Note: the PDK is modified. The flow below ran on IHP SG13G2 with a modified .lib file, in which the cells' delays, pin capacitances and power were randomly rescaled. The results are therefore not those of the original IHP SG13G2. The other PDK files (.lef, .gds, wire RC) are unchanged.

[config.mk]
export PLATFORM = ihp-sg13g2
export DESIGN_NAME = alu_flat
export DESIGN_NICKNAME = d
export VERILOG_FILES = /design/src/rtl/alu_pkg.sv /design/src/rtl/alu_if.sv /design/src/rtl/alu_shifter.sv /design/src/rtl/alu.sv /design/src/flat_wrapper.sv
export SDC_FILE = /design/constraint.sdc
export NUM_CORES = 1
export LEC_CHECK = 0
export ABC_AREA = 1
export BUFFER_PORTS_ARGS = -buffer_cell sg13g2_buf_2
export CAP_MARGIN = 10
export CORE_MARGIN = 22
export CORE_UTILIZATION = 55
export CTS_BUF_LIST = sg13g2_buf_16
export DETAILED_ROUTE_END_ITERATION = 7
export LIB_FILES = /design/modified/sg13g2_stdcell_typ_1p20V_25C.lib
export PLACE_DENSITY_LB_ADDON = 0.15
export SETUP_SLACK_MARGIN = 0.1
export SYNTH_ARGS = -nofsm -noshare
export SYNTH_HDL_FRONTEND = slang
export SYNTH_SLANG_ARGS = --single-unit
[constraint.sdc]
create_clock -name clk -period 2 [get_ports clk]
set_input_delay 0.2 -clock clk [delete_from_list [all_inputs] [get_ports clk]]
set_output_delay 0.2 -clock clk [all_outputs]
set_load 0.03 [all_outputs]
[src/rtl/alu_pkg.sv]
// alu_pkg: shared width and RV32I funct3 operation codes for the ALU slice
package alu_pkg;
  localparam int XLEN = 32;
  typedef enum logic [2:0] {
    F3_ADD_SUB = 3'd0,
    F3_SLL     = 3'd1,
    F3_SLT     = 3'd2,
    F3_SLTU    = 3'd3,
    F3_XOR     = 3'd4,
    F3_SRL_SRA = 3'd5,
    F3_OR      = 3'd6,
    F3_AND     = 3'd7
  } funct3_e;
endpackage

[src/rtl/alu_if.sv]
// alu_if: operand/control bundle and results between a decoder and the ALU
interface alu_if;
  import alu_pkg::*;
  logic [XLEN-1:0] in_a;
  logic [XLEN-1:0] in_b;
  logic [2:0]      funct3;
  logic            funct7_4;
  logic            alu_en;
  logic            alu_imm;
  logic [XLEN-1:0] alu_out;
  logic [XLEN-1:0] alu_out_q;
  modport master (output in_a, in_b, funct3, funct7_4, alu_en, alu_imm, input alu_out, alu_out_q);
  modport slave (input in_a, in_b, funct3, funct7_4, alu_en, alu_imm, output alu_out, alu_out_q);
endinterface

[src/rtl/alu_shifter.sv]
// alu_shifter: 32-bit barrel shifter for SLL, SRL and SRA
module alu_shifter
  import alu_pkg::*;
(
  input  logic [XLEN-1:0] data,
  input  logic [4:0]      shamt,
  input  logic            dir,
  input  logic            arith,
  output logic [XLEN-1:0] result
);
  logic [XLEN:0]   ext;
  logic [XLEN-1:0] sr;
  // one extra sign bit lets a single arithmetic shift serve both SRL and SRA
  assign ext    = {arith & data[XLEN-1], data};
  assign sr     = XLEN'($signed(ext) >>> shamt);
  assign result = dir ? sr : data << shamt;
endmodule

[src/rtl/alu.sv]
// alu: RV32I integer ALU with combinational and registered result
module alu
  import alu_pkg::*;
(
  input logic   clk,
  input logic   rst,
  alu_if.slave  bus
);
  funct3_e         op;
  logic            sub;
  logic            inv;
  logic [XLEN:0]   sum;
  logic [XLEN-1:0] sh;
  logic            lt;
  logic            ltu;
  assign op  = funct3_e'(bus.funct3);
  assign sub = op == F3_ADD_SUB && bus.funct7_4 && !bus.alu_imm;
  // compares reuse the subtractor: a - b carry-out and sign give the order
  assign inv = bus.alu_en && (sub || op == F3_SLT || op == F3_SLTU);
  assign sum = {1'b0, bus.in_a} + {1'b0, bus.in_b ^ {XLEN{inv}}} + (XLEN+1)'(inv);
  assign ltu = !sum[XLEN];
  assign lt  = (bus.in_a[XLEN-1] != bus.in_b[XLEN-1]) ? bus.in_a[XLEN-1] : sum[XLEN-1];
  alu_shifter u_shifter (
    .data   (bus.in_a),
    .shamt  (bus.in_b[4:0]),
    .dir    (op == F3_SRL_SRA),
    .arith  (bus.funct7_4),
    .result (sh)
  );
  assign bus.alu_out = !bus.alu_en                    ? sum[XLEN-1:0] :
                       op == F3_ADD_SUB               ? sum[XLEN-1:0] :
                       op == F3_SLL || op == F3_SRL_SRA ? sh :
                       op == F3_SLT                   ? XLEN'(lt) :
                       op == F3_SLTU                  ? XLEN'(ltu) :
                       op == F3_XOR                   ? bus.in_a ^ bus.in_b :
                       op == F3_OR                    ? bus.in_a | bus.in_b :
                                                        bus.in_a & bus.in_b;
  always_ff @(posedge clk)
    bus.alu_out_q <= rst ? '0 : bus.alu_out;
endmodule

[src/flat_wrapper.sv]
// flat-port wrapper written by rule: the top's interface ports become plain ports
module alu_flat import alu_pkg::*;
  (clk, rst, bus_in_a, bus_in_b, bus_funct3, bus_funct7_4, bus_alu_en, bus_alu_imm, bus_alu_out, bus_alu_out_q);
  alu_if bus_i ();
  input logic clk;
  input logic rst;
  input wire logic [$bits(bus_i.in_a)-1:0] bus_in_a;
  input wire logic [$bits(bus_i.in_b)-1:0] bus_in_b;
  input wire logic [$bits(bus_i.funct3)-1:0] bus_funct3;
  input wire logic [$bits(bus_i.funct7_4)-1:0] bus_funct7_4;
  input wire logic [$bits(bus_i.alu_en)-1:0] bus_alu_en;
  input wire logic [$bits(bus_i.alu_imm)-1:0] bus_alu_imm;
  output wire logic [$bits(bus_i.alu_out)-1:0] bus_alu_out;
  output wire logic [$bits(bus_i.alu_out_q)-1:0] bus_alu_out_q;
  assign bus_i.in_a = bus_in_a;
  assign bus_i.in_b = bus_in_b;
  assign bus_i.funct3 = bus_funct3;
  assign bus_i.funct7_4 = bus_funct7_4;
  assign bus_i.alu_en = bus_alu_en;
  assign bus_i.alu_imm = bus_alu_imm;
  assign bus_alu_out = bus_i.alu_out;
  assign bus_alu_out_q = bus_i.alu_out_q;
  alu u_core (.clk(clk), .rst(rst), .bus(bus_i));
endmodule
[ihp-sg13g2_excerpts/config.mk]
# Some lines of ihp-sg13g2/config.mk
# The design's config.mk overrides what is set with ?=.
export DONT_USE_CELLS += \
sg13g2_lgcp_1 \
sg13g2_sighold \
sg13g2_slgcp_1 \
sg13g2_dfrbp_2
export IO_PLACER_V ?= Metal2
export IO_PLACER_H ?= Metal3
export MIN_ROUTING_LAYER    ?= Metal2
export MAX_ROUTING_LAYER    ?= Metal5
[ihp-sg13g2_excerpts/tech.lef]
# Some lines of ihp-sg13g2/lef/sg13g2_tech.lef
LAYER Metal2
  TYPE ROUTING ;
  DIRECTION VERTICAL ;
  PITCH 0.48 ;
  WIDTH 0.20 ;
END Metal2
LAYER Metal3
  TYPE ROUTING ;
  DIRECTION HORIZONTAL ;
  PITCH 0.42 ;
  WIDTH 0.20 ;
END Metal3
LAYER Metal4
  TYPE ROUTING ;
  DIRECTION VERTICAL ;
  PITCH 0.48 ;
  WIDTH 0.20 ;
END Metal4
LAYER Metal5
  TYPE ROUTING ;
  DIRECTION HORIZONTAL ;
  PITCH 0.42 ;
  WIDTH 0.20 ;
END Metal5
# Some lines of ihp-sg13g2/lef/sg13g2_stdcell.lef
SITE CoreSite
  CLASS CORE ;
  SIZE 0.48 BY 3.78 ;
END CoreSite
[ihp-sg13g2_excerpts/setRC.tcl]
# Some lines of ihp-sg13g2/setRC.tcl
# Resistance in kohm and capacitance in pF, per um of wire. Final timing uses extracted values instead.
set_layer_rc -layer Metal2 -resistance 2.53519E-03 -capacitance 1.69121E-04
set_layer_rc -layer Metal3 -resistance 1.54329E-03 -capacitance 1.82832E-04
set_layer_rc -layer Metal4 -resistance 6.31424E-04 -capacitance 1.66454E-04
set_layer_rc -layer Metal5 -resistance 6.84051E-04 -capacitance 8.57431E-05
set_wire_rc -signal -resistance 2.07259E-03 -capacitance 1.73072E-04
set_wire_rc -clock -resistance 2.48603E-03 -capacitance 1.44812E-04
[ihp-sg13g2_excerpts/modified/cells.lib]
/* modified .lib: these are not the original PDK's values */
/* An excerpt, not the whole library; the values are the modified ones that the flow read. It holds,
   for a selection of cell families, the type with the most total area after synthesis of the first
   run. Some cells of the worst setup path after layout of the first run are included. Some of that
   path's arcs have their delay table, with only the index points near the path's slews and loads.
   Further tables are examples, with their first few index points only. Other cells, attributes and
   tables are omitted. */
/* /design/modified/sg13g2_stdcell_typ_1p20V_25C.lib (modified) */
library (sg13g2_stdcell_typ_1p20V_25C) {
  delay_model : table_lookup;
  capacitive_load_unit (1,pf);
  leakage_power_unit : "1pW";
  time_unit : "1ns";
  voltage_unit : "1V";
  nom_voltage : 1.2;
  power_lut_template (POWER_7x7ds1) {
    variable_1 : input_transition_time;
    variable_2 : total_output_net_capacitance;
  }
  lu_table_template (TIMING_DELAY_7x7ds1) {
    variable_1 : input_net_transition;
    variable_2 : total_output_net_capacitance;
  }
  power_lut_template (passive_POWER_7x1ds1) {
    variable_1 : input_transition_time;
  }
  cell (sg13g2_a21oi_1) {
    area : 9.072;
    cell_leakage_power : 199.19;
    pin (Y) {
      direction : "output";
      function : "!((A1*A2)+B1)";
      timing () {
        related_pin : "A1";
        timing_sense : negative_unate;
        timing_type : combinational;
        cell_rise (TIMING_DELAY_7x7ds1) {
          index_1 ("0.0186, 0.0966");
          index_2 ("0.001, 0.0234");
          values ( \
            "0.0408119, 0.155472", \
            "0.0632036, 0.183711" \
          );
        }
      }
    }
    pin (A1) {
      direction : "input";
      capacitance : 0.00247141;
      rise_capacitance : 0.00244845;
      fall_capacitance : 0.00249437;
    }
    pin (A2) {
      direction : "input";
      capacitance : 0.00250058;
      rise_capacitance : 0.00253857;
      fall_capacitance : 0.00246259;
    }
    pin (B1) {
      direction : "input";
      capacitance : 0.0023602;
      rise_capacitance : 0.00241802;
      fall_capacitance : 0.00230239;
    }
  }
  cell (sg13g2_and2_2) {
    area : 10.8864;
    cell_leakage_power : 321.79;
    pin (X) {
      direction : "output";
      function : "(A*B)";
      timing () {
        related_pin : "A";
        timing_sense : positive_unate;
        timing_type : combinational;
        cell_rise (TIMING_DELAY_7x7ds1) {
          index_1 ("0.0186, 0.0966");
          index_2 ("0.001, 0.0468");
          values ( \
            "0.0870055, 0.169501", \
            "0.125549, 0.208937" \
          );
        }
      }
    }
    pin (A) {
      direction : "input";
      capacitance : 0.00233555;
      rise_capacitance : 0.00233923;
      fall_capacitance : 0.00233186;
    }
    pin (B) {
      direction : "input";
      capacitance : 0.00234896;
      rise_capacitance : 0.0024025;
      fall_capacitance : 0.00229543;
    }
  }
  cell (sg13g2_buf_1) {
    area : 7.2576;
    cell_leakage_power : 156.65;
    pin (X) {
      direction : "output";
      function : "A";
    }
    pin (A) {
      direction : "input";
      capacitance : 0.00205968;
      rise_capacitance : 0.00208638;
      fall_capacitance : 0.00203299;
    }
  }
  cell (sg13g2_buf_8) {
    area : 23.5872;
    pin (X) {
      direction : "output";
      function : "A";
      timing () {
        related_pin : "A";
        timing_sense : positive_unate;
        timing_type : combinational;
        cell_fall (TIMING_DELAY_7x7ds1) {
          index_1 ("0.0186, 0.0966");
          index_2 ("0.001, 0.1872");
          values ( \
            "0.0535847, 0.109296", \
            "0.0851683, 0.141908" \
          );
        }
      }
    }
    pin (A) {
      direction : "input";
      capacitance : 0.00779486;
      rise_capacitance : 0.00792505;
      fall_capacitance : 0.00766468;
    }
  }
  cell (sg13g2_dfrbpq_1) {
    area : 48.9888;
    cell_leakage_power : 872.982;
    pin (Q) {
      direction : "output";
      function : "IQ";
      timing () {
        related_pin : "CLK";
        timing_sense : non_unate;
        timing_type : rising_edge;
        cell_rise (TIMING_DELAY_7x7ds1) {
          index_1 ("0.0186, 0.0966, 0.174");
          index_2 ("0.001, 0.0234");
          values ( \
            "0.223526, 0.316825", \
            "0.277253, 0.371374", \
            "0.313959, 0.407907" \
          );
        }
      }
    }
    pin (CLK) {
      direction : "input";
      capacitance : 0.00274198;
      rise_capacitance : 0.00293966;
      fall_capacitance : 0.00251136;
      internal_power () {
        rise_power (passive_POWER_7x1ds1) {
          index_1 ("0.0186, 0.0966, 0.174");
          values ( \
            "0.0157969, 0.0152445, 0.0152823" \
          );
        }
      }
    }
    pin (D) {
      direction : "input";
      capacitance : 0.00140542;
      rise_capacitance : 0.00139543;
      fall_capacitance : 0.00141542;
    }
    pin (RESET_B) {
      direction : "input";
      capacitance : 0.00503579;
      rise_capacitance : 0.00504562;
      fall_capacitance : 0.0050276;
    }
    ff (IQ,IQN) {
      clear : "RESET_B'";
      clocked_on : "CLK";
      next_state : "D";
    }
  }
  cell (sg13g2_inv_1) {
    area : 5.4432;
    cell_leakage_power : 84.4243;
    pin (Y) {
      direction : "output";
      function : "!(A)";
    }
    pin (A) {
      direction : "input";
      capacitance : 0.0028101;
      rise_capacitance : 0.00286082;
      fall_capacitance : 0.0027594;
    }
  }
  cell (sg13g2_inv_2) {
    area : 7.2576;
    pin (Y) {
      direction : "output";
      function : "!(A)";
      timing () {
        related_pin : "A";
        timing_sense : negative_unate;
        timing_type : combinational;
        cell_fall (TIMING_DELAY_7x7ds1) {
          index_1 ("0.174, 0.3294");
          index_2 ("0.001, 0.0468, 0.078");
          values ( \
            "0.0485473, 0.170845, 0.221042", \
            "0.0609441, 0.22812, 0.292685" \
          );
        }
      }
    }
    pin (A) {
      direction : "input";
      capacitance : 0.00556138;
      rise_capacitance : 0.00566087;
      fall_capacitance : 0.00546188;
    }
  }
  cell (sg13g2_mux2_1) {
    area : 18.144;
    cell_leakage_power : 256.193;
    pin (X) {
      direction : "output";
      function : "(!S*A0)+(S*A1)";
      timing () {
        related_pin : "A0";
        timing_sense : positive_unate;
        timing_type : combinational;
        cell_rise (TIMING_DELAY_7x7ds1) {
          index_1 ("0.0186, 0.0966");
          index_2 ("0.001, 0.0234, 0.039");
          values ( \
            "0.0692086, 0.131073, 0.169959", \
            "0.100319, 0.162475, 0.201445" \
          );
        }
      }
    }
    pin (A0) {
      direction : "input";
      capacitance : 0.00258591;
      rise_capacitance : 0.0026254;
      fall_capacitance : 0.00254641;
    }
    pin (A1) {
      direction : "input";
      capacitance : 0.00268269;
      rise_capacitance : 0.00272202;
      fall_capacitance : 0.00264336;
    }
    pin (S) {
      direction : "input";
      capacitance : 0.00469679;
      rise_capacitance : 0.00473983;
      fall_capacitance : 0.00465375;
    }
  }
  cell (sg13g2_nand2_1) {
    area : 7.2576;
    cell_leakage_power : 95.0574;
    pin (Y) {
      direction : "output";
      function : "!(A*B)";
      internal_power () {
        related_pin : "B";
        rise_power (POWER_7x7ds1) {
          index_1 ("0.0186, 0.0966, 0.174");
          index_2 ("0.001, 0.0234, 0.039");
          values ( \
            "0.00147698, 0.00158869, 0.00157", \
            "0.00136147, 0.00148561, 0.00148955", \
            "0.00144956, 0.00143892, 0.00146702" \
          );
        }
      }
    }
    pin (A) {
      direction : "input";
      capacitance : 0.00259734;
      rise_capacitance : 0.00263488;
      fall_capacitance : 0.0025598;
    }
    pin (B) {
      direction : "input";
      capacitance : 0.00268031;
      rise_capacitance : 0.00278643;
      fall_capacitance : 0.00257418;
    }
  }
  cell (sg13g2_nand2_2) {
    area : 10.8864;
    pin (Y) {
      direction : "output";
      function : "!(A*B)";
      timing () {
        related_pin : "B";
        timing_sense : negative_unate;
        timing_type : combinational;
        cell_rise (TIMING_DELAY_7x7ds1) {
          index_1 ("0.0186, 0.0966, 0.174");
          index_2 ("0.001, 0.0468, 0.078");
          values ( \
            "0.0184595, 0.0677435, 0.100338", \
            "0.0365795, 0.100128, 0.133717", \
            "0.0458995, 0.126034, 0.163208" \
          );
        }
      }
    }
    pin (A) {
      direction : "input";
      capacitance : 0.00503246;
      rise_capacitance : 0.0051158;
      fall_capacitance : 0.00494913;
    }
    pin (B) {
      direction : "input";
      capacitance : 0.00514182;
      rise_capacitance : 0.00535708;
      fall_capacitance : 0.00492655;
    }
  }
  cell (sg13g2_nor2_1) {
    area : 7.2576;
    cell_leakage_power : 92.8743;
    pin (Y) {
      direction : "output";
      function : "!(A+B)";
    }
    pin (A) {
      direction : "input";
      capacitance : 0.00270621;
      rise_capacitance : 0.00268084;
      fall_capacitance : 0.00273157;
    }
    pin (B) {
      direction : "input";
      capacitance : 0.00259796;
      rise_capacitance : 0.00266357;
      fall_capacitance : 0.00253235;
    }
  }
  cell (sg13g2_nor2_2) {
    area : 10.8864;
    pin (Y) {
      direction : "output";
      function : "!(A+B)";
      timing () {
        related_pin : "B";
        timing_sense : negative_unate;
        timing_type : combinational;
        cell_rise (TIMING_DELAY_7x7ds1) {
          index_1 ("0.0186, 0.0966");
          index_2 ("0.001, 0.0234");
          values ( \
            "0.042864, 0.137058", \
            "0.0711872, 0.183874" \
          );
        }
      }
    }
    pin (A) {
      direction : "input";
      capacitance : 0.00516495;
      rise_capacitance : 0.00512426;
      fall_capacitance : 0.00520565;
    }
    pin (B) {
      direction : "input";
      capacitance : 0.00498784;
      rise_capacitance : 0.0051185;
      fall_capacitance : 0.00485718;
    }
  }
  cell (sg13g2_o21ai_1) {
    area : 9.072;
    cell_leakage_power : 274.809;
    pin (Y) {
      direction : "output";
      function : "!((A1+A2)*B1)";
      timing () {
        related_pin : "A1";
        timing_sense : negative_unate;
        timing_type : combinational;
        cell_rise (TIMING_DELAY_7x7ds1) {
          index_1 ("0.0186, 0.0966, 0.174");
          index_2 ("0.001, 0.0234, 0.039");
          values ( \
            "0.0574837, 0.192319, 0.284646", \
            "0.0819995, 0.220188, 0.312758", \
            "0.0979402, 0.244038, 0.336947" \
          );
        }
      }
      internal_power () {
        related_pin : "B1";
        rise_power (POWER_7x7ds1) {
          index_1 ("0.0186, 0.0966, 0.174");
          index_2 ("0.001, 0.0234");
          values ( \
            "0.00224398, 0.00292447", \
            "0.00204077, 0.00261173", \
            "0.00223724, 0.00242005" \
          );
        }
      }
    }
    pin (A1) {
      direction : "input";
      capacitance : 0.00337155;
      rise_capacitance : 0.00346418;
      fall_capacitance : 0.00327892;
    }
    pin (A2) {
      direction : "input";
      capacitance : 0.0033406;
      rise_capacitance : 0.00352754;
      fall_capacitance : 0.00315366;
    }
    pin (B1) {
      direction : "input";
      capacitance : 0.00320963;
      rise_capacitance : 0.00329962;
      fall_capacitance : 0.00311964;
    }
  }
  cell (sg13g2_or2_1) {
    area : 9.072;
    cell_leakage_power : 174.64;
    pin (X) {
      direction : "output";
      function : "(A+B)";
      timing () {
        related_pin : "A";
        timing_sense : positive_unate;
        timing_type : combinational;
        cell_rise (TIMING_DELAY_7x7ds1) {
          index_1 ("0.0186, 0.0966, 0.174");
          index_2 ("0.001, 0.0234");
          values ( \
            "0.05073, 0.110107", \
            "0.0841774, 0.144025", \
            "0.105747, 0.166378" \
          );
        }
      }
    }
    pin (A) {
      direction : "input";
      capacitance : 0.00219719;
      rise_capacitance : 0.00218878;
      fall_capacitance : 0.00220559;
    }
    pin (B) {
      direction : "input";
      capacitance : 0.00204444;
      rise_capacitance : 0.00209057;
      fall_capacitance : 0.00199829;
    }
  }
  cell (sg13g2_tiehi) {
    area : 7.2576;
    cell_leakage_power : 93.4864;
    pin (L_HI) {
      direction : "output";
      function : "1";
    }
  }
  cell (sg13g2_xnor2_1) {
    area : 14.5152;
    cell_leakage_power : 331.104;
    pin (Y) {
      direction : "output";
      function : "!(A^B)";
      timing () {
        related_pin : "B";
        timing_sense : non_unate;
        timing_type : combinational;
        cell_fall (TIMING_DELAY_7x7ds1) {
          index_1 ("0.0186, 0.0966");
          index_2 ("0.001, 0.0234");
          values ( \
            "0.0542351, 0.178161", \
            "0.0877898, 0.225637" \
          );
        }
      }
    }
    pin (A) {
      direction : "input";
      capacitance : 0.00528448;
      rise_capacitance : 0.00531568;
      fall_capacitance : 0.00525328;
    }
    pin (B) {
      direction : "input";
      capacitance : 0.00478301;
      rise_capacitance : 0.00480303;
      fall_capacitance : 0.00476299;
    }
  }
}
(results with the modified .lib)
### Use of the excerpt's cells after synthesis of the first run

Cells by type:

| library cell | number | area (um2) |
|---|---|---|
| o21ai_1 | 277 | 2512.9 |
| nand2_1 | 300 | 2177.3 |
| dfrbpq_1 | 32 | 1567.6 |
| inv_1 | 186 | 1012.4 |
| nand2_2 | 64 | 696.7 |
| xnor2_1 | 47 | 682.2 |
| a21oi_1 | 72 | 653.2 |
| buf_1 | 75 | 544.3 |
| nor2_1 | 48 | 348.4 |
| nor2_2 | 19 | 206.8 |
| mux2_1 | 10 | 181.4 |
| buf_8 | 7 | 165.1 |
| inv_2 | 13 | 94.3 |
| and2_2 | 7 | 76.2 |
| or2_1 | 1 | 9.1 |
| tiehi | 1 | 7.3 |
| other types (18) | 291 | 2904.5 |
| total | 1450 | 13839.9 |

### Cell delays on the worst setup path of the routed design of the first run

Extracted parasitics: loads include the wires, and delays are computed at the effective capacitance, not at the whole load.

| launch | value |
|---|---|
| path kind | input to output |
| arrival at the input port | 0.2000 ns |

Arc by arc:

| library cell | pins | transitions | wire delay to the input (ns) | input transition (ns) | load capacitance (pF) | arc delay (ns) |
|---|---|---|---|---|---|---|
| buf_16 | A->X | fall->fall | 0.0004 | 0.0008 | 0.0222 | 0.0496 |
| nor2_2 | A->Y | fall->rise | 0.0007 | 0.0166 | 0.0116 | 0.0970 |
| nand3_1 | A->Y | rise->fall | 0.0002 | 0.0864 | 0.0111 | 0.0987 |
| nand2_2 | B->Y | fall->rise | 0.0002 | 0.0885 | 0.0202 | 0.0606 |
| buf_1 | A->X | rise->rise | 0.0004 | 0.0475 | 0.0060 | 0.0652 |
| nand3_1 | A->Y | rise->fall | 0.0001 | 0.0292 | 0.0205 | 0.1253 |
| nand3_1 | B->Y | fall->rise | 0.0004 | 0.1398 | 0.0215 | 0.1109 |
| nand2_2 | B->Y | rise->fall | 0.0005 | 0.0913 | 0.0139 | 0.0654 |
| nor2_2 | B->Y | fall->rise | 0.0001 | 0.0431 | 0.0044 | 0.0671 |
| nand3_1 | B->Y | rise->fall | 0.0000 | 0.0553 | 0.0058 | 0.0716 |
| buf_2 | A->X | fall->fall | 0.0000 | 0.0546 | 0.0118 | 0.0785 |
| nand2_2 | A->Y | fall->rise | 0.0002 | 0.0266 | 0.0130 | 0.0302 |
| [11 not listed] | - | - | - | - | - | - |
| buf_2 | A->X | rise->rise | 0.0001 | 0.0199 | 0.0046 | 0.0529 |
| buf_2 | A->X | rise->rise | 0.0000 | 0.0183 | 0.0092 | 0.0582 |
| buf_1 | A->X | rise->rise | 0.0002 | 0.0253 | 0.0047 | 0.0538 |
| buf_1 | A->X | rise->rise | 0.0000 | 0.0244 | 0.0050 | 0.0543 |
| buf_1 | A->X | rise->rise | 0.0001 | 0.0253 | 0.0034 | 0.0507 |
| buf_1 | A->X | rise->rise | 0.0000 | 0.0205 | 0.0058 | 0.0548 |
| buf_1 | A->X | rise->rise | 0.0001 | 0.0278 | 0.0045 | 0.0544 |
| buf_2 | A->X | rise->rise | 0.0000 | 0.0240 | 0.0083 | 0.0594 |
| xnor2_1 | B->Y | rise->fall | 0.0001 | 0.0242 | 0.0165 | 0.1429 |
| o21ai_1 | A1->Y | fall->rise | 0.0004 | 0.1550 | 0.0232 | 0.2363 |
| inv_2 | A->Y | rise->fall | 0.0007 | 0.2214 | 0.0114 | 0.0833 |
| buf_8 | A->X | fall->fall | 0.0001 | 0.0599 | 0.0335 | 0.0800 |

| at the end point | value |
|---|---|
| data arrival time | 2.7432 ns |
| required time | 1.8000 ns |
| setup slack | -0.9432 ns |

(results with the modified .lib)
==> results by group, run 1 <==
Pwr
  – Worst VDD drop: 5.98 mV
  – PD cells: 272 nW/um^2
  – Pleak: 702 nW

Logic synthesis
  – Seq/Total Area, Yosys: 11.3%
  – Post-Synthesis Cells: 1,450
  – Dominant synthesized flop cell: dfrbpq_1
  – Yosys reg bits: 32
  – Number of library cell types mapped by synthesis: 34
  – Ranking of synthesized cells by area: o21ai_1, nand2_1, dfrbpq_1
  – Synth cell count leaders: nand2_1, o21ai_1, inv_1
  – Ys Warns: 1
  – Most frequent cell after synthesis: nand2_1
  – Syn_area_per_cell: between 9 and 10 um^2
  – Post-Syn Area: around 14,000 um^2
  – Area leader, netlist: o21ai_1
  – Top-area cell type share of the netlist area: a little under a fifth

Setup path
  – Max FO, Critical Path: 3
  – Delay-heaviest family, CP: buffers and inverters
  – Most frequent CP cell: buf_1
  – Crit-path max cell delay: 240 ps
  – Critical path required time: 1800 ps
  – WS Path Type: in -> out
  – CP arrival: 2740 ps
  – CP Buf/Inv Count: 18
  – Worst path slowest cell: o21ai_1
  – Crit. End Element: primary output
  – CP Launch Type: input pin

Clocking
  – Root Buffer: buf_16
  – Htree depth: 3
  – CTS Sinks: 32
  – Clock-pin slew on the worst setup and hold paths: 20 ps
  – CTS Hold Bufs: 0
  – CTS tree: done
  – Max Buffers Root-to-Sink: 2
  – Num CTS Buffers: 9

Timing
  – Final hold vios: 0
  – Final Cycle Share: 147%
  – Max-fanout violation count: 0
  – Post-route setup slack: -943 ps
  – RSZ-0062 raised after global routing: yes
  – Slew headroom: 90.5%
  – Minimum clock period: 2940 ps
  – Number of setup violations in the final report: 54
  – Fmax: approximately 0.34 GHz
  – Max-slew violations: 0
  – Worst slew pin tran: 238 ps

GRT
  – First-pass GRT wire length: between 70 and 80 mm
  – All-Layer GR Usage: 16.6%
  – Pin count of the biggest net entering global routing: 9
  – Vias in the first global route: roughly 12,000
  – GRT overflow: 0
  – Initial antenna violation count: 0

Drt
  – Post-DR vias/cell: slightly below 7
  – Initial DRC Count: 2,123
  – Post-route DRC: 0
  – TritonRoute pass-1 iters: 6
  – WL per Instance: approximately 30 um
  – Vias: 14,200
  – DRT Wirelength: around 63 mm
  – Final ANT Viol Nets: 0

Layout
  – Fin area: 20,100 um^2
  – Share of cells above drive strength 1: 20.7%
  – Max reg flops: 32
  – Core Util, Final: 81.9%
  – Nets: 2,164
  – Largest Register: u_core.bus.alu_out_q
  – # diodes: 0
  – Area delta synth->final: 45.2%
  – Top Registers: u_core.bus.alu_out_q: 32 flops

Floorplan
  – Die Wd: around 200 um
  – Die Area: 41,100 um^2
  – Tapcells: 0
  – Core box area: 24,500 um^2
  – Initial Utilization: between 50% and 60%
  – Row cnt: 41
  – DIE HEIGHT: 203 um
  – Ports: 136

Status
  – Failing checks: setup timing
  – Status: finished, violations left

Placed design
  – Dpl cell area: 17,200 um^2
  – HPWL Detailed: 38.8 mm
  – Placer Congestion: 0.594
  – Port bufs: 135

Job
  – Max_cap viols: 0

Min path
  – Worst hold path class: in -> reg
-- cell type report --
| cell class | instances | area (um^2) |
|---|---|---|
| Inverter | 209 | 1290 |
| Clock buffer | 9 | 408 |
| Tie cell | 32 | 232 |
| Multi-Input combinational cell | 1116 | 10300 |
| Timing Repair Buffer | 692 | 6270 |
| Sequential cell | 32 | 1570 |
| Fill cell | 975 | 4450 |
-- stage by stage --
stage          hold WS [ps]  setup TNS, ps  std cells  power, mW  setup slack [ps]
2_1_floorplan           390           -437       1481       2.55              -153
3_3_place_gp            416          -3110       1891       3.32              -272
3_5_place_dp            423          -5570       1891       3.36              -377
4_1_cts                 257          -7460       2043       4.86              -355
5_1_grt                 297         -34830       2090       5.61              -963
6_report                308         -31100       2090       5.46              -943
-- final timing paths --
path,start,to,cells past startpoint
setup / recovery,bus_funct3[0],bus_alu_out[11],35
hold / removal,rst,u_core.bus.alu_out_q[27],4
-- report_power, final --
group,internal (mW),total [mW],switching [mW]
logic,1.34,2.87,1.53
registers,1.37,1.39,0.0182
clock network,0.922,1.20,0.278
-- cells by family (layout without fill, tap and decap cells) --
family                 Yosys count  count (layout)  synth area share (%)
buffers and inverters          301             910                  15.1
flip-flops                      32              32                  11.3
AO/OA/AOI/OAI                  366             366                  24.4
multiplexers                    10              10                  1.31
AND/OR/NAND/NOR                690             690                  42.6
other                            1              32                0.0524
XOR/XNOR                        50              50                  5.24
-- cell usage in the layout, fill, tap and decap left out, drive strengths merged --
master and count:
buf 701, nand2 364, o21ai 277, inv 209, nand3 132, nand2b 82
a21oi 74, nor2 67, xnor2 47, dfrbpq 32, tiehi 32, nand4 23
mux2 10, a22oi 9, nor3 9, and2 9, a21o 4, xor2 3
a221oi 2, nand3b 2, or2 1, and3 1
-- what timing repair did --
item,in CTS,in global routing
resized for setup,65,149
setup buffers,143,47
endpoints found under the hold margin,0,0
setup endpoints to repair,40,58
pin swaps,22,37
-- layer usage --
| layer | GRT usage (%) | wire [um] |
|---|---|---|
| Metal4 | 4.46 | 14400 |
| Metal2 | 40.6 | 24300 |
| Metal5 | 0.185 | 1030 |
| Metal3 | 23.5 | 23400 |
(Power assumes the default switching activity.)
==> run 2, diff against run 1 <==
--- a/config.mk
+++ b/config.mk
@@ -10,7 +10,7 @@
 export CAP_MARGIN = 10
 export CORE_MARGIN = 22
 export CORE_UTILIZATION = 55
-export CTS_BUF_LIST = sg13g2_buf_16
+export CTS_BUF_LIST = sg13g2_buf_4 sg13g2_buf_8
 export DETAILED_ROUTE_END_ITERATION = 7
 export LIB_FILES = /design/modified/sg13g2_stdcell_typ_1p20V_25C.lib
 export PLACE_DENSITY_LB_ADDON = 0.15
(results with the modified .lib)
==> results by group, run 2 (synthesis gave the netlist of run 1 again) <==
Setup path
  – Most frequent CP cell: buf_2
  – Crit-path max cell delay: 170 ps
  – Crit. End Element: primary output
  – CP Launch Type: input pin
  – WS Path Type: in -> out
  – Critical Path End: bus_alu_out[11]
  – Worst path slowest cell: o21ai_1
  – CP arrival: 2830 ps
  – Critical path required time: ~1800 ps
  – Max FO, Critical Path: 7
  – CP Launch Point: bus_funct3[0]

Clocking
  – CTS Sinks: 32
  – Num CTS Buffers: 9
  – Htree depth: 3
  – Clock-pin slew on the worst setup and hold paths: roughly 20 ps
  – Root Buffer: buf_8
  – Max Buffers Root-to-Sink: 2
  – CTS tree: done

Floorplan
  – DIE HEIGHT: 203 um
  – Row cnt: 41
  – Ports: 136
  – Initial Utilization: between 50% and 60%
  – Die Wd: 203 um
  – Tapcells: 0
  – Die Area: 41,100 um^2
  – Core box area: 24,500 um^2

Layout
  – Core Util, Final: 79.9%
  – Finished Layout Cells: 2,070
  – Top Registers: u_core.bus.alu_out_q: 32 flops
  – Max reg flops: 32
  – Highest-count cells in the layout ignoring fill and taps: buf_1, nand2_1, o21ai_1
  – Fin area: 19,600 um^2
  – # diodes: 0
  – Largest Register: u_core.bus.alu_out_q
  – # fillers: 1,079
  – Area delta synth->final: 41.8%
  – Commonest non-fill, non-tap cell in the layout: buf_1
  – Nets: 2,144
  – Share of cells above drive strength 1: 20.9%

GRT
  – Initial antenna violation count: 0
  – GRT overflow: 0
  – All-Layer GR Usage: 16.0%
  – First-pass GRT wire length: approximately 77 mm
  – Vias in the first global route: roughly 11,000
  – Pin count of the biggest net entering global routing: 9

Drt
  – WL per Instance: 27.8 um
  – Initial DRC Count: 1,846
  – Vias: 13,500
  – Post-DR vias/cell: 6.53
  – Post-route DRC: 0
  – DRT Wirelength: 57.6 mm
  – TritonRoute pass-1 iters: 6
  – Final ANT Viol Nets: 0

Pwr
  – Worst VDD drop: 16.9 mV
  – Overall Power: 4.81 mW
  – PD cells: 245 nW/um^2
  – Pleak: 711 nW

Job
  – Max_cap viols: 0

Placed design
  – HPWL Detailed: about 39 mm
  – Dpl cell area: 17,200 um^2
  – Placed insts: 1,891
  – Port bufs: 135
  – Placer Congestion: 0.594

Timing
  – Post-route setup slack: -1030 ps
  – Number of setup violations in the final report: 55
  – Max-slew violations: 0
  – Minimum clock period: ~3000 ps
  – Fmax: 0.330 GHz
  – Final Cycle Share: 152%
  – Slew headroom: between 90% and 100%
  – RSZ-0062 raised after global routing: yes
  – Worst slew pin tran: 232 ps
  – Final hold vios: 0
  – Max-fanout violation count: 0

Status
  – Status: finished, violations left
  – Failing checks: setup timing

Min path
  – Worst hold path class: in -> reg
run 2: changes by cell type in the layout (fill, tap and decap cells not counted), sizes merged:
cell / previous run / this run
buf: 701 / 681
run 2: worst min path at each step:
stage / start / to / slack (ps) / cells after the start
2_1_floorplan: rst / u_core.bus.alu_out_q[29] / 390 / 2
3_3_place_gp: rst / u_core.bus.alu_out_q[11] / 420 / 4
3_5_place_dp: rst / u_core.bus.alu_out_q[11] / 420 / 4
4_1_cts: rst / u_core.bus.alu_out_q[11] / 260 / 4
5_1_grt: rst / u_core.bus.alu_out_q[11] / 300 / 4
6_report: rst / u_core.bus.alu_out_q[11] / 300 / 4
run 2: power breakdown:
group          switching (mW)  internal [mW]  total [mW]
combinational            1.45           1.29        2.75
sequential             0.0131           1.37        1.38
clock                   0.210          0.466       0.676
run 2: final cells by class:
cell class / instances / area, um^2 / share of cell area, %
timing repair buffer: 672 / 6010 / 30.6
multi-input combinational: 1116 / 10300 / 52.5
tie: 32 / 232 / 1.18
inverter: 209 / 1290 / 6.58
sequential: 32 / 1570 / 7.99
clock buffer: 9 / 212 / 1.08
run 2: per-stage QoR:
step	TNS [ps]	hold slack [ps]	worst slack, ps
final	-30490	299	-1030
after global routing	-33280	295	-1060
after CTS	-6700	260	-353
after detailed placement	-5570	423	-377
after global placement	-3110	416	-272
after floorplan	-437	390	-153
run 2: critical path, delay by kind of cell:
kind,cells,cell delay (ps)
AND/OR/NAND/NOR,13,970
XOR/XNOR,1,90
AO/OA/AOI/OAI,3,420
buffers and inverters,17,1140
run 2: routing by layer:
layer,vias to the layer above,track usage (%),routed length [um]
Metal1,5908,-,-
Metal2,5958,40.0,23100
Metal4,85,2.71,11900
Metal5,-,0.134,395
Metal3,1575,23.4,22300
run 2: repair_timing:
item,4_1_cts,5_1_grt
setup endpoints to repair,39,58
endpoints found under the hold margin,0,0
pin swaps,22,40
setup buffers,133,37
hold buffers,0,0
gates resized for setup,70,138
==> run 3, diff against run 2 <==
--- a/config.mk
+++ b/config.mk
@@ -5,11 +5,10 @@
 export SDC_FILE = /design/constraint.sdc
 export NUM_CORES = 1
 export LEC_CHECK = 0
-export ABC_AREA = 1
 export BUFFER_PORTS_ARGS = -buffer_cell sg13g2_buf_2
 export CAP_MARGIN = 10
 export CORE_MARGIN = 22
-export CORE_UTILIZATION = 55
+export CORE_UTILIZATION = 40
 export CTS_BUF_LIST = sg13g2_buf_4 sg13g2_buf_8
 export DETAILED_ROUTE_END_ITERATION = 7
 export LIB_FILES = /design/modified/sg13g2_stdcell_typ_1p20V_25C.lib
(results with the modified .lib)
==> results by group, run 3 <==
Status
  – Status: finished, violations left
  – Failing checks: setup timing

Timing
  – Worst slew pin tran: 441 ps
  – Post-route setup slack: -457 ps
  – Final Cycle Share: 123%
  – Number of setup violations in the final report: 55
  – Slew headroom: just over 80%
  – Final hold vios: 0
  – Max-fanout violation count: 0
  – Max-slew violations: 0
  – RSZ-0062 raised after global routing: yes
  – Fmax: about 0.41 GHz
  – Minimum clock period: 2460 ps

Placed design
  – Pre-CTS WS: -466 ps
  – Port bufs: 135
  – Placer Congestion: 0.598
  – HPWL Detailed: 57.8 mm

Logic synthesis
  – Post-Synthesis Cells: 1,637
  – Top-area cell type share of the netlist area: 11.4%
  – Area leader, netlist: mux2_1
  – Syn_area_per_cell: around 11 um^2
  – Number of library cell types mapped by synthesis: 36
  – Post-Syn Area: 18,400 um^2
  – Synth cell count leaders: o21ai_1, buf_1, a21oi_1
  – Ys Warns: 1
  – Seq/Total Area, Yosys: about 8.5%
  – Yosys reg bits: 32
  – Most frequent cell after synthesis: o21ai_1
  – Ranking of synthesized cells by area: mux2_1, o21ai_1, dfrbpq_1
  – Dominant synthesized flop cell: dfrbpq_1

Min path
  – Hold Crit Depth: 2
  – Hold Crit Start: rst
  – Hold path endpoint: u_core.bus.alu_out_q[27]
  – Worst hold path class: in -> reg

Drt
  – Vias: ~15,000
  – TritonRoute pass-1 iters: 7
  – Post-DR vias/cell: 6.26
  – Initial DRC Count: roughly 1,100
  – Final ANT Viol Nets: 0
  – Post-route DRC: 0
  – DRT Wirelength: 68.1 mm
  – WL per Instance: a little under 30 um

Layout
  – Area delta synth->final: 37.9%
  – Commonest non-fill, non-tap cell in the layout: buf_1
  – Sequential cell area: about 1600 um^2
  – # fillers: 2,783
  – # diodes: 0
  – Highest-count cells in the layout ignoring fill and taps: buf_1, buf_2, o21ai_1
  – Multi-input gate area: 14,900 um^2
  – Max reg flops: 32
  – Top Registers: u_core.bus.alu_out_q: 32 flops
  – Largest Register: u_core.bus.alu_out_q
  – Nets: between 2,000 and 2,500
  – Core Util, Final: 55.9%
  – Share of cells above drive strength 1: 17.7%

Setup path
  – Worst path slowest cell: nor4_2
  – Critical path required time: 1800 ps
  – Crit-path max cell delay: 240 ps
  – CP Launch Type: input pin
  – Most frequent CP cell: buf_8
  – Delay-heaviest family, CP: simple AND/OR/NAND/NOR gates
  – CP Buf/Inv Count: 7
  – Max FO, Critical Path: 5
  – WS Path Type: in -> out
  – CP arrival: 2260 ps
  – Crit path cell chain: buf_16 > nor2b_2 > a21oi_2 > buf_8 > buf_16 > or4_1 > a21oi_2 > nor3_2 > buf_1 > nor4_2 > o21ai_1 > buf_8 > a21o_1 > a21o_1 > a221oi_1 > buf_1 > nand4_1 > nand2_2 > buf_8
  – Crit. End Element: primary output

Floorplan
  – Die Area: 66,700 um^2
  – Row cnt: 56
  – Ports: 136
  – Die Wd: 258 um
  – Core box area: 45,300 um^2
  – Initial Utilization: between 40 and 50%
  – Tapcells: 0
  – DIE HEIGHT: 258 um

GRT
  – GRT overflow: 0
  – Vias in the first global route: 14,100
  – First-pass GRT wire length: between 90 and 100 mm
  – Initial antenna violation count: 0
  – All-Layer GR Usage: 13.1%
  – Pin count of the biggest net entering global routing: 9

Pwr
  – P_int: roughly 3.7 mW
  – Pleak: about 2200 nW
  – PD cells: 219 nW/um^2
  – Switching share of power: 33.4%
  – Logic pwr share: 63.4%
  – Sequential share of power: 25.2%
  – Psw: 1.85 mW
  – Worst VDD drop: just over 5 mV
  – Clock share of power: 11.4%

Clocking
  – Root Buffer: buf_8
  – Clock-pin slew on the worst setup and hold paths: 20 ps
  – CTS Sinks: 32
  – CTS Hold Bufs: 0
  – Htree depth: 3
  – Num CTS Buffers: 9
  – Max Buffers Root-to-Sink: 2
  – CTS tree: done

Job
  – Max_cap viols: 0
==> run 3: cell types whose count changed after synthesis, sizes merged, moves of 66 or more <==
cell | before | now
buf | 92 | 235
inv | 209 | 62
mux2 | 10 | 115
nand2 | 364 | 124
nor2 | 67 | 133
o21ai | 277 | 190
==> run 3: repair_timing <==
action	CTS	global route
endpoints found under the setup margin	62	61
setup buffers	74	29
pin swaps	75	60
gates resized for setup	121	58
==> run 3: cells by family after synthesis <==
logic type,after synthesis,share of synthesized area (%)
simple gates,596,28.7
compound gates,458,25.1
buf+inv,297,12.8
mux,135,15.5
xor+xnor,118,9.33
flops,32,8.54
other cells,1,0.0395
==> run 3: power by group through the flow <==
stage | sequential, mW | combinational [mW] | clock, mW
CTS | 1.40 | 3.34 | 0.635
global placement | 1.40 | 3.00 | 0
floorplan | 1.48 | 1.69 | 0
global route | 1.40 | 3.74 | 0.661
finish | 1.40 | 3.52 | 0.632
detailed placement | 1.40 | 3.02 | 0
==> run 3: final cells by class <==
class | count | share of cell area (%)
Timing Repair Buffer | 892 | 32.0
Tie cell | 32 | 0.917
Clock buffer | 9 | 0.839
Inverter | 62 | 1.34
Sequential cell | 32 | 6.19
Multi-Input combinational cell | 1307 | 58.7
==> run 3: worst max-delay path by stage <==
stage	cells past startpoint	from	to
floorplan	17	bus_funct7_4	u_core.bus.alu_out_q[21]
global placement	18	bus_funct3[2]	bus_alu_out[30]
detailed placement	17	bus_funct7_4	bus_alu_out[30]
CTS	19	bus_funct7_4	bus_alu_out[0]
global route	22	bus_funct7_4	u_core.bus.alu_out_q[21]
finish	19	bus_funct7_4	bus_alu_out[0]
==> run 3: stage by stage <==
stage / area, um^2 / power (mW) / setup TNS [ps] / cells / hold slack [ps]
final: 25300 / 5.54 / -16140 / 2334 / 215
after global placement: 23200 / 4.40 / -14890 / 2222 / 360
after global routing: 25300 / 5.80 / -23500 / 2334 / 215
after floorplan: 18800 / 3.17 / -920 / 1668 / 387
after detailed placement: 23200 / 4.43 / -17580 / 2222 / 358
after CTS: 24800 / 5.37 / -11510 / 2305 / 207
==> run 3: metal layers <==
layer   vias up  track usage [%]  wire length, um
Metal1     7152                -                -
Metal2     6756             30.5            31100
Metal4       21            0.628             5090
Metal5        -                0              192
Metal3      682             22.0            31700
